[src/rtl/rr_arb8_pkg.sv]
// rtl/rr_arb8_pkg.sv - shared constants and state encoding for the rr_arb8 arbiter
package rr_arb8_pkg;

  localparam int N_REQ = 8;
  localparam int SRC_W = 3;

  typedef enum logic {
    IDLE = 1'b0,
    OWN  = 1'b1
  } state_e;

endpackage

[src/rtl/mux16.sv]
// rtl/mux16.sv - library 16-way WIDTH-bit data mux
module mux16 #(
  parameter int WIDTH = 32
) (
  input  logic [16*WIDTH-1:0] din,
  input  logic [3:0]          sel,
  output logic [WIDTH-1:0]    dout
);

  always_comb begin
    dout = '0;
    for (int i = 0; i < 16; i++) begin
      if (sel == 4'(i)) dout = din[i*WIDTH +: WIDTH];
    end
  end

endmodule

[src/rtl/rr_pick8.sv]
// rtl/rr_pick8.sv - circular priority encoder: first set request at or after ptr
module rr_pick8
  import rr_arb8_pkg::*;
(
  input  logic [N_REQ-1:0] req,
  input  logic [SRC_W-1:0] ptr,
  output logic             any,
  output logic [SRC_W-1:0] idx
);

  logic [2*N_REQ-1:0] dbl;
  logic [N_REQ-1:0]   rot;
  logic [SRC_W-1:0]   off;

  // rot[i] is request (ptr+i) mod 8, so the lowest set bit is the winner offset
  assign dbl = {req, req};
  assign rot = dbl[ptr +: N_REQ];

  always_comb begin
    off = '0;
    for (int i = N_REQ - 1; i >= 0; i--) begin
      if (rot[i]) off = SRC_W'(i);
    end
  end

  assign any = |req;
  assign idx = ptr + off;

endmodule

[src/rtl/rr_arb8.sv]
// rtl/rr_arb8.sv - eight-requester round-robin arbiter with burst ownership and one output stage
module rr_arb8
  import rr_arb8_pkg::*;
#(
  parameter int WIDTH     = 32,
  parameter int MAX_BURST = 4
) (
  input  logic                   clk,
  input  logic                   rst_n,
  input  logic [N_REQ-1:0]       req_vld,
  input  logic [N_REQ*WIDTH-1:0] req_data,
  output logic [N_REQ-1:0]       req_rdy,
  output logic                   out_vld,
  output logic [WIDTH-1:0]       out_data,
  output logic [SRC_W-1:0]       out_src,
  input  logic                   out_rdy,
  output logic                   busy
);

  localparam logic [3:0] BURST_LAST = 4'(MAX_BURST);

  state_e           state, state_nxt;
  logic [SRC_W-1:0] ptr, ptr_nxt;
  logic [SRC_W-1:0] grant, grant_nxt;
  logic [3:0]       cnt, cnt_nxt;
  logic [SRC_W-1:0] sel_idx;
  logic [SRC_W-1:0] pick_idx;
  logic             pick_any;
  logic             can_load;
  logic             load;
  logic [WIDTH-1:0] mux_out;

  rr_pick8 u_pick (
    .req (req_vld),
    .ptr (ptr),
    .any (pick_any),
    .idx (pick_idx)
  );

  mux16 #(.WIDTH(WIDTH)) u_mux (
    .din  ({{((16 - N_REQ) * WIDTH){1'b0}}, req_data}),
    .sel  ({1'b0, sel_idx}),
    .dout (mux_out)
  );

  assign can_load = !out_vld || out_rdy;
  assign busy     = (state == OWN) || out_vld;

  always_ff @(posedge clk) begin
    if (!rst_n) begin
      state    <= IDLE;
      ptr      <= '0;
      grant    <= '0;
      cnt      <= '0;
      out_vld  <= 1'b0;
      out_data <= '0;
      out_src  <= '0;
    end else begin
      state <= state_nxt;
      ptr   <= ptr_nxt;
      grant <= grant_nxt;
      cnt   <= cnt_nxt;
      if (load) begin
        out_vld  <= 1'b1;
        out_data <= mux_out;
        out_src  <= sel_idx;
      end else if (out_rdy) begin
        out_vld <= 1'b0;
      end
    end
  end

  always_comb begin
    state_nxt = state;
    ptr_nxt   = ptr;
    grant_nxt = grant;
    cnt_nxt   = cnt;
    case (state)
      IDLE: begin
        if (load) begin
          grant_nxt = pick_idx;
          cnt_nxt   = 4'd1;
          if (BURST_LAST == 4'd1) ptr_nxt = pick_idx + 3'd1;
          else                    state_nxt = OWN;
        end
      end
      OWN: begin
        if (load) begin
          cnt_nxt = cnt + 4'd1;
          if (cnt + 4'd1 == BURST_LAST) begin
            state_nxt = IDLE;
            ptr_nxt   = grant + 3'd1;
          end
        end else if (can_load) begin
          // owner went quiet: give up the grant, costing one bubble cycle
          state_nxt = IDLE;
          ptr_nxt   = grant + 3'd1;
        end
      end
      default: state_nxt = IDLE;
    endcase
  end

  always_comb begin
    sel_idx = grant;
    load    = 1'b0;
    if (state == IDLE) begin
      sel_idx = pick_idx;
      load    = pick_any && can_load;
    end else begin
      load = can_load && req_vld[grant];
    end
    if (!rst_n) load = 1'b0;
    req_rdy = load ? (N_REQ'(1) << sel_idx) : '0;
  end

endmodule
[config.mk]
export PLATFORM = asap7
export DESIGN_NAME = rr_arb8
export DESIGN_NICKNAME = d
export VERILOG_FILES = /design/src/rtl/rr_arb8_pkg.sv /design/src/rtl/mux16.sv /design/src/rtl/rr_pick8.sv /design/src/rtl/rr_arb8.sv
export SDC_FILE = /design/constraint.sdc
export NUM_CORES = 1
export LEC_CHECK = 0
export ABC_AREA = 1
export BUFFER_PORTS_ARGS = -buffer_cell BUFx2_ASAP7_75t_R
export CAP_MARGIN = 20
export CORE_ASPECT_RATIO = 0.9
export CORE_MARGIN = 1
export CORE_UTILIZATION = 35
export CORNER = TC
export CTS_CLUSTER_DIAMETER = 25
export CTS_CLUSTER_SIZE = 40
export DETAILED_ROUTE_END_ITERATION = 7
export GPL_TIMING_DRIVEN = 0
export HOLD_SLACK_MARGIN = 10.0
export PLACE_DENSITY = 0.54
export SLEW_MARGIN = 20
export SYNTH_ARGS = -nofsm -noshare
export SYNTH_HDL_FRONTEND = slang
export SYNTH_HIERARCHICAL = 1
export SYNTH_MINIMUM_KEEP_SIZE = 0
export SYNTH_SLANG_ARGS = --single-unit
[constraint.sdc]
# times in ps, capacitances in fF
create_clock -name clk -period 1000 [get_ports clk]
set_input_delay 50 -clock clk [delete_from_list [all_inputs] [get_ports clk]]
set_output_delay 50 -clock clk [all_outputs]
set_load 3 [all_outputs]
# Word-level counts from Yosys, hierarchy flattened
# Cells that the tools add are included.
# word_totals
elab_cells	72
output_inout_bits	45
register_bits	47
input_bits	267
# classes
shifts	2
order_cmp	1
n_bitwise	1
add_sub_neg	3
n_eq_ne	11
n_reduce_logical	12
n_mux	35
# ops
cell	count
two-way mux 32 bit	8
two-way mux 3 bit	12
variable part select 16 x 4 -> 8 bit	1
== test 3 bit (second input constant)	4
two-way mux 1 bit	9
two-way mux 4 bit	2
two-way mux 8 bit	1
case mux 4 bit (2 select lines)	1
OR reduction 8 bit	1
left shift 1 x 3 -> 8 bit (first input constant)	1
== test 3 x 2 -> 1 bit (second input constant)	2
adder 4 x 1 -> 4 bit (second input constant)	1
== test 4 x 3 -> 1 bit (second input constant)	1
zero test 4 bit	1
< comparator 3 x 4 -> 1 bit (second input constant)	1
!= test 2 x 1 -> 1 bit (second input constant)	2
AND reduction 2 bit	2
nonzero test 2 bit	2
adder 3 x 1 -> 3 bit (second input constant)	1
adder 3 bit	1
binary-select mux 1 bit (select 3 bit)	1
== test 3 x 1 -> 1 bit (second input constant)	1
AND reduction 3 bit	1
logical AND 1 bit	2
other kinds (5)	6

# Logic depth before layout (Yosys ltp)
# Gate-level depths: netlist (run 1).
# logic_depth
depth_word	20
mapped_depth	29
mapped_depth_nobuf	27

# Modules after synthesis
# Netlist (run 1), hierarchy kept.
# by_module_without_submodules
module	area_each_um2	cells_per_inst	instances
mux16	99.960	940	1
rr_arb8	36.858	315	1
rr_pick8	15.134	142	1

# Worst setup path before layout (run 1)
# Ideal clock, no wire load.
# synth_path
path_type	register to register
startpoint	reg ptr[1]
endpoint	reg out_data[23]
arrival_ps	646.9
path_slack_ps	346.4
path_stages_with_launch	29
path_cell_list	DFFHQNx1 INVx1 BUFx6f INVx2 BUFx4f AND3x1 OAI21x1 NAND2x2 INVx1 OAI21x1 AND3x2 FAx1 XOR2x2 XNOR2x1 INVx1 AO21x1 INVx1 INVx2 NAND2x2 NOR2x2 BUFx4f AOI21x1 NAND2x1 OAI21x1 NAND3x1 AOI21x1 OAI21x1 NAND2x1 OAI21x1
# synth_between
elab_chain_len	20
word_cells_on_any_way	27
# synth_lines
element	line	source
from (decl)	rr_arb8.sv:23	logic [SRC_W-1:0] ptr, ptr_nxt;
from (signal assigned)	rr_arb8.sv:60	ptr <= ptr_nxt;
variable part select 16 x 4 -> 8 bit	rr_pick8.sv:17	assign rot = dbl[ptr +: N_REQ];
two-way mux 3 bit (8 in series)	rr_pick8.sv:22	if (rot[i]) off = SRC_W'(i);
adder 3 bit (*)	rr_pick8.sv:27	assign idx = ptr + off;
via pick_idx[2]	rr_arb8.sv:27	logic [SRC_W-1:0] pick_idx;
two-way mux 3 bit (*)	rr_arb8.sv:107	if (state == IDLE) begin
via sel_idx[2]	rr_arb8.sv:26	logic [SRC_W-1:0] sel_idx;
zero test 4 bit	mux16.sv:13	if (sel == 4'(i)) dout = din[i*WIDTH +: WIDTH];
two-way mux 32 bit (7 in series)	mux16.sv:13	
two-way mux 32 bit (*)	mux16.sv:13	
via mux_out[23]	rr_arb8.sv:31	logic [WIDTH-1:0] mux_out;
to (signal assigned)	rr_arb8.sv:65	out_data <= mux_out;
to (decl)	rr_arb8.sv:14	output logic [WIDTH-1:0] out_data,
# The timed path passes the listed nets; every way through them passes the cells marked *.
# A chain may end at the register's enable or synchronous reset.

# Final worst setup path (run 1)
# layout_path
startpoint	reg ptr[0]
endpoint	reg out_data[16]
# The elaborated chain is that of the path after synthesis.

==> results of run 1 <==
[how the worst min path moves through the flow]
stage | startpoint | endpoint | slack (ps) | cells past startpoint
floorplan | ptr[0] | ptr[0] | 67 | 2
global placement | out_src[2] | out_src[2] | 64 | 3
detailed placement | out_src[2] | out_src[2] | 65 | 3
CTS | rst_n | grant[2] | 64 | 4
global route | rst_n | grant[2] | 66 | 4
finish | out_src[2] | out_src[2] | 64 | 3
[cell families (layout without fill, tap and decap cells)]
group	after synthesis	count (layout)	share of synthesized area, %
compound gates	381	381	29.4
xor+xnor	4	4	0.432
fa+ha+maj	1	1	0.134
buf+inv	296	614	11.8
flops	47	47	9.02
other cells	1	257	0.0288
simple gates	667	667	49.1
[final cells by class]
class                           count  area [um2]
Buffer                            111        9.48
Clock buffer                        6        1.08
Clock inverter                      2       0.175
Fill cell                        2531         235
Inverter                          185        8.49
Multi-Input combinational cell   1053         120
Sequential cell                    47        13.7
Tap cell                          144        4.20
Tie cell                          257        11.2
Timing Repair Buffer              310        22.6
[worst register-to-register path, delay by kind of cell, from the launching register on]
kind	cells	stage delay, ps
DFF	1	55
buffers and inverters	9	238
AOI/OAI and AO/OA	7	123
and+or+nand+nor	10	241
xor gates and xnor gates	2	62
adders and majority gates	1	19
[power by group]
group	internal (mW)	leakage, nW	switching [mW]
sequential	0.0888	10.6	0.00511
combinational	0.188	145	0.316
clock	0.0223	1.71	0.0208
[flip-flops by register name, summed over array words and instances, names as in the netlist]
register / flops
out_data: 32
cnt: 4
grant: 3
out_src: 3
ptr: 3
out_vld: 1
state: 1
[placed cells by master, fill, tap and decap left out, drive strengths merged]
master	synthesis	final
INV	185	187
FA	1	1
NAND3	160	160
OA21	38	38
OR3	68	68
AOI221	32	32
OAI21	138	138
OR4	2	2
AND3	38	38
AO32	9	9
NOR3	40	40
NOR2	75	75
XOR2	3	3
AND2	8	8
XNOR2	1	1
OR5	1	1
TIELO	1	257
OR2	1	1
DFFHQN	47	47
BUF	111	427
AO21	70	70
OA31	1	1
NAND2	274	274
AOI21	93	93
[per-stage QoR]
step	hold WS (ps)	worst slack (ps)	std cells	util, %	instance area [um2]
4_1_cts	64.0	257	2115	44.9	191
5_1_grt	65.9	223	2115	44.9	191
3_3_place_gp	64.0	259	2107	44.6	190
6_report	63.7	257	2115	44.9	191
2_1_floorplan	67.2	346	1653	-	163
3_5_place_dp	64.5	257	2107	44.6	190
[routing by layer]
layer	track usage [%]	vias up
M3	19.7	653
M5	2.55	0
M4	5.99	137
M2	23.0	6838
M1	-	5555
M7	0	-
M6	0	0
==> results by group, run 1 <==
Power and ir drop
  – Static leakage: ~160 nW
  – Cell Pwr Density: 3360 nW/um2
  – Power Total: 0.642 mW
  – Peak VDD IR: between 1000 and 1500 uV

Floorplan
  – Starting Density: between 30% and 40%
  – Core area: about 430 um2
  – Ports: between 300 and 400
  – Die H: ~22 um
  – Die Span X: 24.0 um
  – Die area: ~520 um2
  – FP Rows: 72

Clocking
  – Worst-path clk slew: between 15 and 20 ps
  – # Post-CTS Setup Buffers: 0
  – Worst-Skew Late Latency: a little over 50 ps
  – Post-cts sizing count: 0
  – CTS Hold Bufs: 0
  – Num CTS Buffers: 5
  – CTS tree: built
  – Clock Tree Buf Depth: 2
  – Clock root buffer: BUFx8
  – CTS H-tree depth: 2
  – Total clock sinks: 47

Logic synthesis
  – Largest cells by area after synthesis: NAND3x1, NAND2x1, OAI21x1
  – Seq cells post-synth: 47
  – Top-area cell type share of the netlist area: ~17%
  – Ys flop type: DFFHQNx1
  – Register area share after synthesis: 9.02%
  – Most frequent cell after synthesis: NAND2x1
  – Post-Syn Area: roughly 150 um2
  – Yosys top cell by area: NAND3x1
  – Syn Inst Count: about 1400
  – Post-Syn Area per Cell: between 0.1 and 0.15 um2
  – Post-synth cell types: 37
  – Ys Warns: 34
  – Asr flop ratio synth: 0%
  – Post-synth top cells: NAND2x1, INVx1, NAND3x1, OAI21x1, AOI21x1

Routing
  – Vias: between 10000 and 15000
  – Per-cell routed wire length: between 2 and 2.5 um
  – DRT Wirelength: 4.52 mm
  – M3 routed WL: between 2 and 2.5 mm
  – DRC: 0
  – Post-DR vias/cell: 6.23
  – DRT Pass-1 Iters: 3
  – M4 wire length: ~580 um
  – WL M2: 1.76 mm
  – DRT iter0 DRCs: 141
  – DR top layer: M5
  – Routed Antenna Nets: 0

Worst setup path
  – Worst setup path endpoint: out_data[16]
  – Worst Setup End Kind: flip-flop
  – Worst r2r dst: out_data[16]
  – WP depth: 29
  – CP startpoint kind: flip-flop
  – Crit path top cell by count: OAI21x1
  – Worst path slowest cell: DFFHQNx1
  – Worst R2R Path Depth: 29
  – Top delay family on crit path: simple AND/OR/NAND/NOR gates
  – CP required: around 1000 ps
  – Slack of the worst reg-to-reg path: roughly 260 ps
  – Crit path buffers/inverters: 9
  – Crit-path max FO: 10
  – CP peak stage delay: between 50 and 60 ps
  – Crit Path Class: flip-flop to flip-flop
  – Reg-to-reg critical path startpoint: ptr[0]
  – Worst EP arrival: 788 ps
  – Worst Setup SP: ptr[0]

STA
  – Max Slew Vio Count: 0
  – Total negative setup slack: 0 ps
  – Crit share post-route: between 70% and 80%
  – Fin. Hold Viols: 0
  – Fmax: ~1300 MHz
  – Worst slew pin tran: 87.2 ps
  – Tmin final: about 740 ps
  – # setup viols final: 0
  – Slew margin rel.: roughly 73%
  – Worst Clk Skew: 3.00 ps
  – RSZ-0062 raised after global routing: no

Placed design
  – Hpwl dp: ~4.0 mm
  – Port bufs: 310
  – GPL Wtd Cong: 0.581

Global routing
  – Grt ovf: 0
  – Largest net degree at the start of global routing: 16
  – GR Util All Layers: 10.5%
  – Number of global-route vias before repair: roughly 13000
  – First-pass GRT wire length: roughly 7 mm

Finish
  – Nets: approximately 2200
  – Ant diodes: 0
  – Syn-to-layout area delta: 25.8%
  – Share of cells above drive strength 1: a little over a quarter

Status
  – Status: completed

Worst hold path
  – Hold WC Path Type: flip-flop to flip-flop

Run
  – Maxcap violations: 0
(Power assumes the default switching activity.)
==> inputs of run 2 (changes only) <==
Settings changed: PLACE_DENSITY 0.54 to 0.56.
Clock period 1000 ps to 615 ps, I/O delays scaled along.
==> run 2 against run 1 <==
The run now ends with negative setup slack unresolved. Cell count grew 3.8%. Sequential power increased by 63%. Worst setup slack lost 290 ps. First-iteration DRC count up 56%. Cell area grew 5.9%. Clock skew increased by 0.21 ps. Total power up 79%. Worst hold slack lost 15 ps. Clock power increased by 46%. Via count up 4.7%. Wire length grew 6.7%. Critical path type unchanged.
==> results by group, run 2 (synthesized netlist as in run 1, its figures left out) <==
Worst setup path
  – Worst path slowest cell: DFFHQNx1
  – Top delay family on crit path: simple AND/OR/NAND/NOR gates
  – Worst r2r dst: out_data[24]
  – CP startpoint kind: flip-flop
  – Reg-to-reg critical path startpoint: ptr[0]
  – Crit path buffers/inverters: 9 (unchanged)
  – Worst Setup End Kind: flip-flop
  – Crit path top cell by count: OAI21x1
  – CP required: 654 ps (-391 ps)
  – CP peak stage delay: 57 ps (+2 ps)
  – Worst EP arrival: 687 ps (-101 ps)
  – Worst R2R Path Depth: 28 (-3.4%)
  – Crit-path max FO: 10 (unchanged)
  – Crit Path Class: flip-flop to flip-flop
  – Slack of the worst reg-to-reg path: -33 ps (-289 ps)
  – Worst Setup SP: ptr[0]

Power and ir drop
  – Peak VDD IR: 2080 uV (+48%)
  – Cell Pwr Density: 5670 nW/um2 (+69%)
  – Static leakage: 178 nW (+13%)
  – Power Total: 1.15 mW (+79%)

STA
  – Total negative setup slack: -814 ps (-814 ps)
  – # setup viols final: 32 (+32)
  – Worst slew pin tran: 71.5 ps (-15.7 ps)
  – RSZ-0062 raised after global routing: yes
  – Tmin final: 648 ps (-95.6 ps)
  – Fmax: 1540 MHz (+15%)
  – Slew margin rel.: 77.7% (+4.9 points)
  – Max Slew Vio Count: 0 (unchanged)
  – Worst setup margin: -32.5 ps (-289 ps)
  – Fin. Hold Viols: 0 (unchanged)
  – Crit share post-route: 105% (+31 points)
  – Worst Clk Skew: 3.20 ps (+0.205 ps)

Floorplan
  – Starting Density: 35.7% (unchanged)
  – Die Span X: 24.0 um (unchanged)
  – Ports: 312 (unchanged)
  – Die H: 21.8 um (unchanged)
  – Core area: 426 um2 (unchanged)
  – Die area: 522 um2 (unchanged)
  – FP Rows: 72 (unchanged)

Routing
  – DRT Wirelength: 4.83 mm (+6.7%)
  – DRC: 0 (unchanged)
  – Post-DR vias/cell: 6.29 (+0.90%)
  – Per-cell routed wire length: 2.20 um (+2.8%)
  – Vias: 13800 (+4.7%)
  – DRT Pass-1 Iters: 3 (unchanged)
  – DRT iter0 DRCs: 220 (+56%)
  – Routed Antenna Nets: 0 (unchanged)

Global routing
  – GR Util All Layers: 11.0% (+0.55 points)
  – Number of global-route vias before repair: 12700 (+0.82%)
  – First-pass GRT wire length: 7.14 mm (+3.7%)
  – Largest net degree at the start of global routing: 15 (-1)
  – Grt ovf: 0 (unchanged)

Clocking
  – Worst-Skew Late Latency: 51 ps (about the same)
  – Worst-path clk slew: 19 ps (about the same)
  – CTS H-tree depth: 2 (unchanged)
  – CTS tree: built
  – Clock Tree Buf Depth: 2 (unchanged)
  – Num CTS Buffers: 5 (unchanged)
  – Clock root buffer: BUFx8
  – CTS Hold Bufs: 0 (unchanged)
  – Total clock sinks: 47 (unchanged)

Worst hold path
  – HP Start: req_data[230]
  – Hold WC Path Type: input port to flip-flop
  – Hold Crit Depth: 7 (+4)
  – Endpoint, Worst Hold: out_data[6]

Placed design
  – Hpwl dp: 4.03 mm (+2.0%)
  – Place WS: -95.1 ps (-352 ps)
  – Placed Instance Area: 190 um2 (+0.18%)
  – Port bufs: 310 (unchanged)
  – Placed Cells incl. Taps: 2107 (unchanged)
  – GPL Wtd Cong: 0.573 (-1.4%)

Finish
  – Biggest regs: out_data: 32 flops, cnt: 4 flops
  – Nets: 2318 (+3.6%)
  – Biggest register: out_data
  – Commonest non-fill, non-tap cell in the layout: BUFx2
  – Number of flip-flops in the largest register: 32 (unchanged)
  – Ant diodes: 0 (unchanged)
  – Most frequent cells in the layout: BUFx2, TIELOx1, NAND2x1
  – Share of cells above drive strength 1: 30.1% (+3.8 points)
  – Finished Layout Cells: 2195 (+3.8%)
  – Syn-to-layout area delta: 33.3%
  – Finished Cell Area: 203 um2 (+5.9%)

Status
  – Failing checks: negative setup slack
  – Status: complete, but fails checks

Run
  – Maxcap violations: 0 (unchanged)
## run 2: worst max-delay path by stage
stage	end	slack (ps)	depth (start not counted)
floorplan	out_data[2]	-0.2	29
global placement	out_data[21]	-95	28
detailed placement	out_data[21]	-95	28
CTS	out_data[21]	-33	28
global route	out_data[24]	-59	28
finish	out_data[24]	-33	28
## run 2: what timing repair did
action / 4_1_cts / 5_1_grt
gates resized for setup: 102 / 14
setup buffers: 55 / 9
pin swaps: 40 / 36
endpoints found under the setup margin: 32 / 36
gates cloned: 16 / 1
## run 2: layout make-up
class,count,area [um2]
Fill cell,2466,224
Multi-Input combinational cell,1056,121
Timing Repair Buffer,388,30.5
Sequential cell,47,13.7
Buffer,110,11.5
Tie cell,257,11.2
Inverter,185,8.79
Tap cell,144,4.20
Clock buffer,6,0.948
Clock inverter,2,0.146
## run 2: through the flow
| stage | utilization [%] | hold WS [ps] |
|---|---|---|
| after floorplan | - | 67.2 |
| after global placement | 44.6 | 63.8 |
| after detailed placement | 44.6 | 63.6 |
| after CTS | 47.2 | 46.0 |
| after global routing | 47.5 | 47.9 |
| final | 47.5 | 49.0 |
## run 2: metal layers
metal,wire length [um],track usage [%],up-vias
M1,-,-,5714
M2,1830,23.8,7220
M3,2170,20.9,724
M4,588,5.69,147
M5,235,3.51,0
M6,0,0,0
M7,0,0,-
## run 2: worst register-to-register path: cells and delay by family, from the launching register on
kind | cells | stage delay (ps)
and+or+nand+nor | 9 | 212
adders and majority gates | 1 | 20
DFF | 1 | 57
xor gates and xnor gates | 2 | 63
buffers and inverters | 9 | 163
AOI/OAI and AO/OA | 7 | 122
## run 2: where the power goes
part           total (mW)  internal [mW]  switching, mW
registers           0.153          0.144        0.00840
logic               0.931          0.381          0.550
clock network      0.0630         0.0307         0.0323
total                1.15          0.556          0.591
==> inputs of run 3 (changes only) <==
Settings changed: SETUP_SLACK_MARGIN from default to 20.0.
==> run 3 against run 2 <==
The flow still finishes with violations (negative setup slack). Die area unchanged. Utilization is 0.39 points lower. Wire length decreased by 1.3%. Cell count decreased by 1.1%. Worst hold slack got worse by 1.9 ps. Combinational power shrank 2.6%.
==> results by group, run 3 (synthesized netlist as in run 1, its figures left out) <==
Clocking
  – CTS Hold Bufs: 0 (unchanged)
  – Clock Tree Buf Depth: 2 (unchanged)
  – Total clock sinks: 47 (unchanged)
  – Worst-path clk slew: 18 ps (about the same)
  – Worst-Skew Late Latency: 52 ps (about the same)
  – CTS tree: built
  – Num CTS Buffers: 5 (unchanged)
  – Clock root buffer: BUFx8
  – CTS H-tree depth: 2 (unchanged)

Worst hold path
  – HP Start: out_rdy
  – Hold WC Path Type: input port to flip-flop

Run
  – Maxcap violations: 0 (unchanged)

STA
  – Total negative setup slack: -730 ps (+84.3 ps)
  – Crit share post-route: 105% (-0.68 points)
  – Worst Clk Skew: 3.93 ps (+0.733 ps)
  – RSZ-0062 raised after global routing: yes
  – Max Slew Vio Count: 0 (unchanged)
  – Hold WS: 47.1 ps (-1.88 ps)
  – Fin. Hold Viols: 0 (unchanged)
  – Worst setup margin: -28.3 ps (+4.19 ps)
  – # setup viols final: 32 (unchanged)
  – Fmax: 1550 MHz (+0.65%)
  – Slew margin rel.: 75.7% (-2.0 points)
  – Worst slew pin tran: 77.9 ps (+6.42 ps)
  – Tmin final: 643 ps (-4.19 ps)

Power and ir drop
  – Peak VDD IR: 2010 uV (-3.2%)
  – Static leakage: 175 nW (-1.4%)
  – Cell Pwr Density: 5650 nW/um2 (-0.29%)

Routing
  – Vias: 13600 (-1.5%)
  – DRT iter0 DRCs: 168 (-24%)
  – DRT Pass-1 Iters: 4 (+1)
  – Post-DR vias/cell: 6.27 (-0.34%)
  – Per-cell routed wire length: 2.20 um (-0.17%)
  – DRC: 0 (unchanged)
  – DRT Wirelength: 4.77 mm (-1.3%)
  – Routed Antenna Nets: 0 (unchanged)

Floorplan
  – Die Span X: 24.0 um (unchanged)
  – Starting Density: 35.7% (unchanged)
  – Die H: 21.8 um (unchanged)
  – Core area: 426 um2 (unchanged)
  – Ports: 312 (unchanged)
  – FP Rows: 72 (unchanged)
  – Die area: 522 um2 (unchanged)

Worst setup path
  – Crit path buffers/inverters: 9 (unchanged)
  – CP required: 660 ps (+6 ps)
  – Worst EP arrival: 689 ps (+2 ps)
  – Worst path slowest cell: DFFHQNx1
  – Top delay family on crit path: simple AND/OR/NAND/NOR gates
  – CP peak stage delay: 57 ps (about the same)
  – Worst R2R Path Depth: 28 (unchanged)
  – Worst Setup End Kind: flip-flop
  – Worst Setup SP: ptr[0]
  – Worst r2r dst: out_data[20]
  – Slack of the worst reg-to-reg path: -28 ps (+4 ps)
  – Crit-path max FO: 8 (-2)
  – CP startpoint kind: flip-flop
  – Crit path top cell by count: OAI21x1
  – Worst setup path endpoint: out_data[20]
  – WP depth: 28 (unchanged)
  – Crit Path Class: flip-flop to flip-flop
  – Reg-to-reg critical path startpoint: ptr[0]

Finish
  – Biggest register: out_data
  – Nets: 2295 (-0.99%)
  – Number of flip-flops in the largest register: 32 (unchanged)
  – Finished Cell Area: 201 um2 (-0.82%)
  – Fillers: 2489 (+0.93%)
  – Biggest regs: out_data: 32 flops, cnt: 4 flops
  – Most frequent cells in the layout: BUFx2, TIELOx1, NAND2x1
  – Share of cells above drive strength 1: 29.3% (-0.76 points)
  – Final core occ: 47.1% (-0.39 points)
  – Commonest non-fill, non-tap cell in the layout: BUFx2
  – Syn-to-layout area delta: 32.2%
  – Ant diodes: 0 (unchanged)

Placed design
  – Place WS: -78.8 ps (+16.3 ps)
  – Placed Instance Area: 190 um2 (about the same)
  – Hpwl dp: 4.02 mm (-0.26%)
  – Port bufs: 310 (unchanged)
  – GPL Wtd Cong: 0.577 (+0.70%)

Global routing
  – Number of global-route vias before repair: 12900 (+0.99%)
  – GR Util All Layers: 11.0% (-0.049 points)
  – Largest net degree at the start of global routing: 14 (-1)
  – First-pass GRT wire length: 7.13 mm (-0.17%)
  – Grt ovf: 0 (unchanged)

Status
  – Failing checks: negative setup slack
  – Status: complete, but fails checks
[run 3: changes by cell type in the layout (fill, tap and decap cells not counted), moves of 2 or more]
cell,delta
BUFx3,-17
BUFx2,-4
NAND2x1,-4
NAND2x2,+4
BUFx6f,-3
INVx5,-2
NAND3x1,+2
NAND3x2,-2
NOR3x1,-2
NOR3x2,+2
[run 3: through the flow]
step | instances | power [mW]
finish | 2170 | 1.13
detailed placement | 2107 | 0.979
floorplan | 1653 | 0.824
global placement | 2107 | 0.976
CTS | 2163 | 1.12
global route | 2170 | 1.18
[run 3: power by group]
| group | internal, mW | total [mW] | switching [mW] |
|---|---|---|---|
| clock | 0.0441 | 0.0743 | 0.0303 |
| combinational | 0.363 | 0.907 | 0.544 |
| sequential | 0.145 | 0.153 | 0.00828 |
[run 3: how the worst min path moves through the flow]
| stage | end | slack [ps] | depth (start not counted) |
|---|---|---|---|
| 5_1_grt | grant[1] | 47 | 5 |
| 4_1_cts | grant[1] | 44 | 5 |
| 3_5_place_dp | out_data[13] | 65 | 3 |
| 2_1_floorplan | ptr[2] | 67 | 2 |
| 6_report | grant[0] | 47 | 5 |
| 3_3_place_gp | out_src[2] | 64 | 3 |
[run 3: tightest hold or removal path: stages]
cell     delay, ps
BUFx2           13
NOR2x1          17
OA31x2          30
NAND2x1         12
OAI21x1          8
[run 3: layout make-up]
class / count / area (um2) / area share [%]
tap: 144 / 4.20 / 2.09
tie: 257 / 11.2 / 5.60
timing repair buffer: 364 / 28.2 / 14.0
clock buffer: 6 / 1.31 / 0.653
inverter: 185 / 8.75 / 4.36
buffer: 111 / 11.8 / 5.89
multi-input combinational: 1056 / 122 / 60.6
sequential: 47 / 13.7 / 6.82
[run 3: layer usage]
metal	GRT usage (%)	wire length, um	up-vias
M7	0	0	-
M6	0	0	0
M5	3.33	219	0
M4	5.70	570	157
M3	20.9	2150	703
M2	23.7	1830	7074
M1	-	-	5667
[run 3: repair_timing]
action	4_1_cts	5_1_grt
pin swaps	88	41
setup buffers	35	6
gates cloned	15	1
resized for setup	96	28
endpoints found under the setup margin	32	36
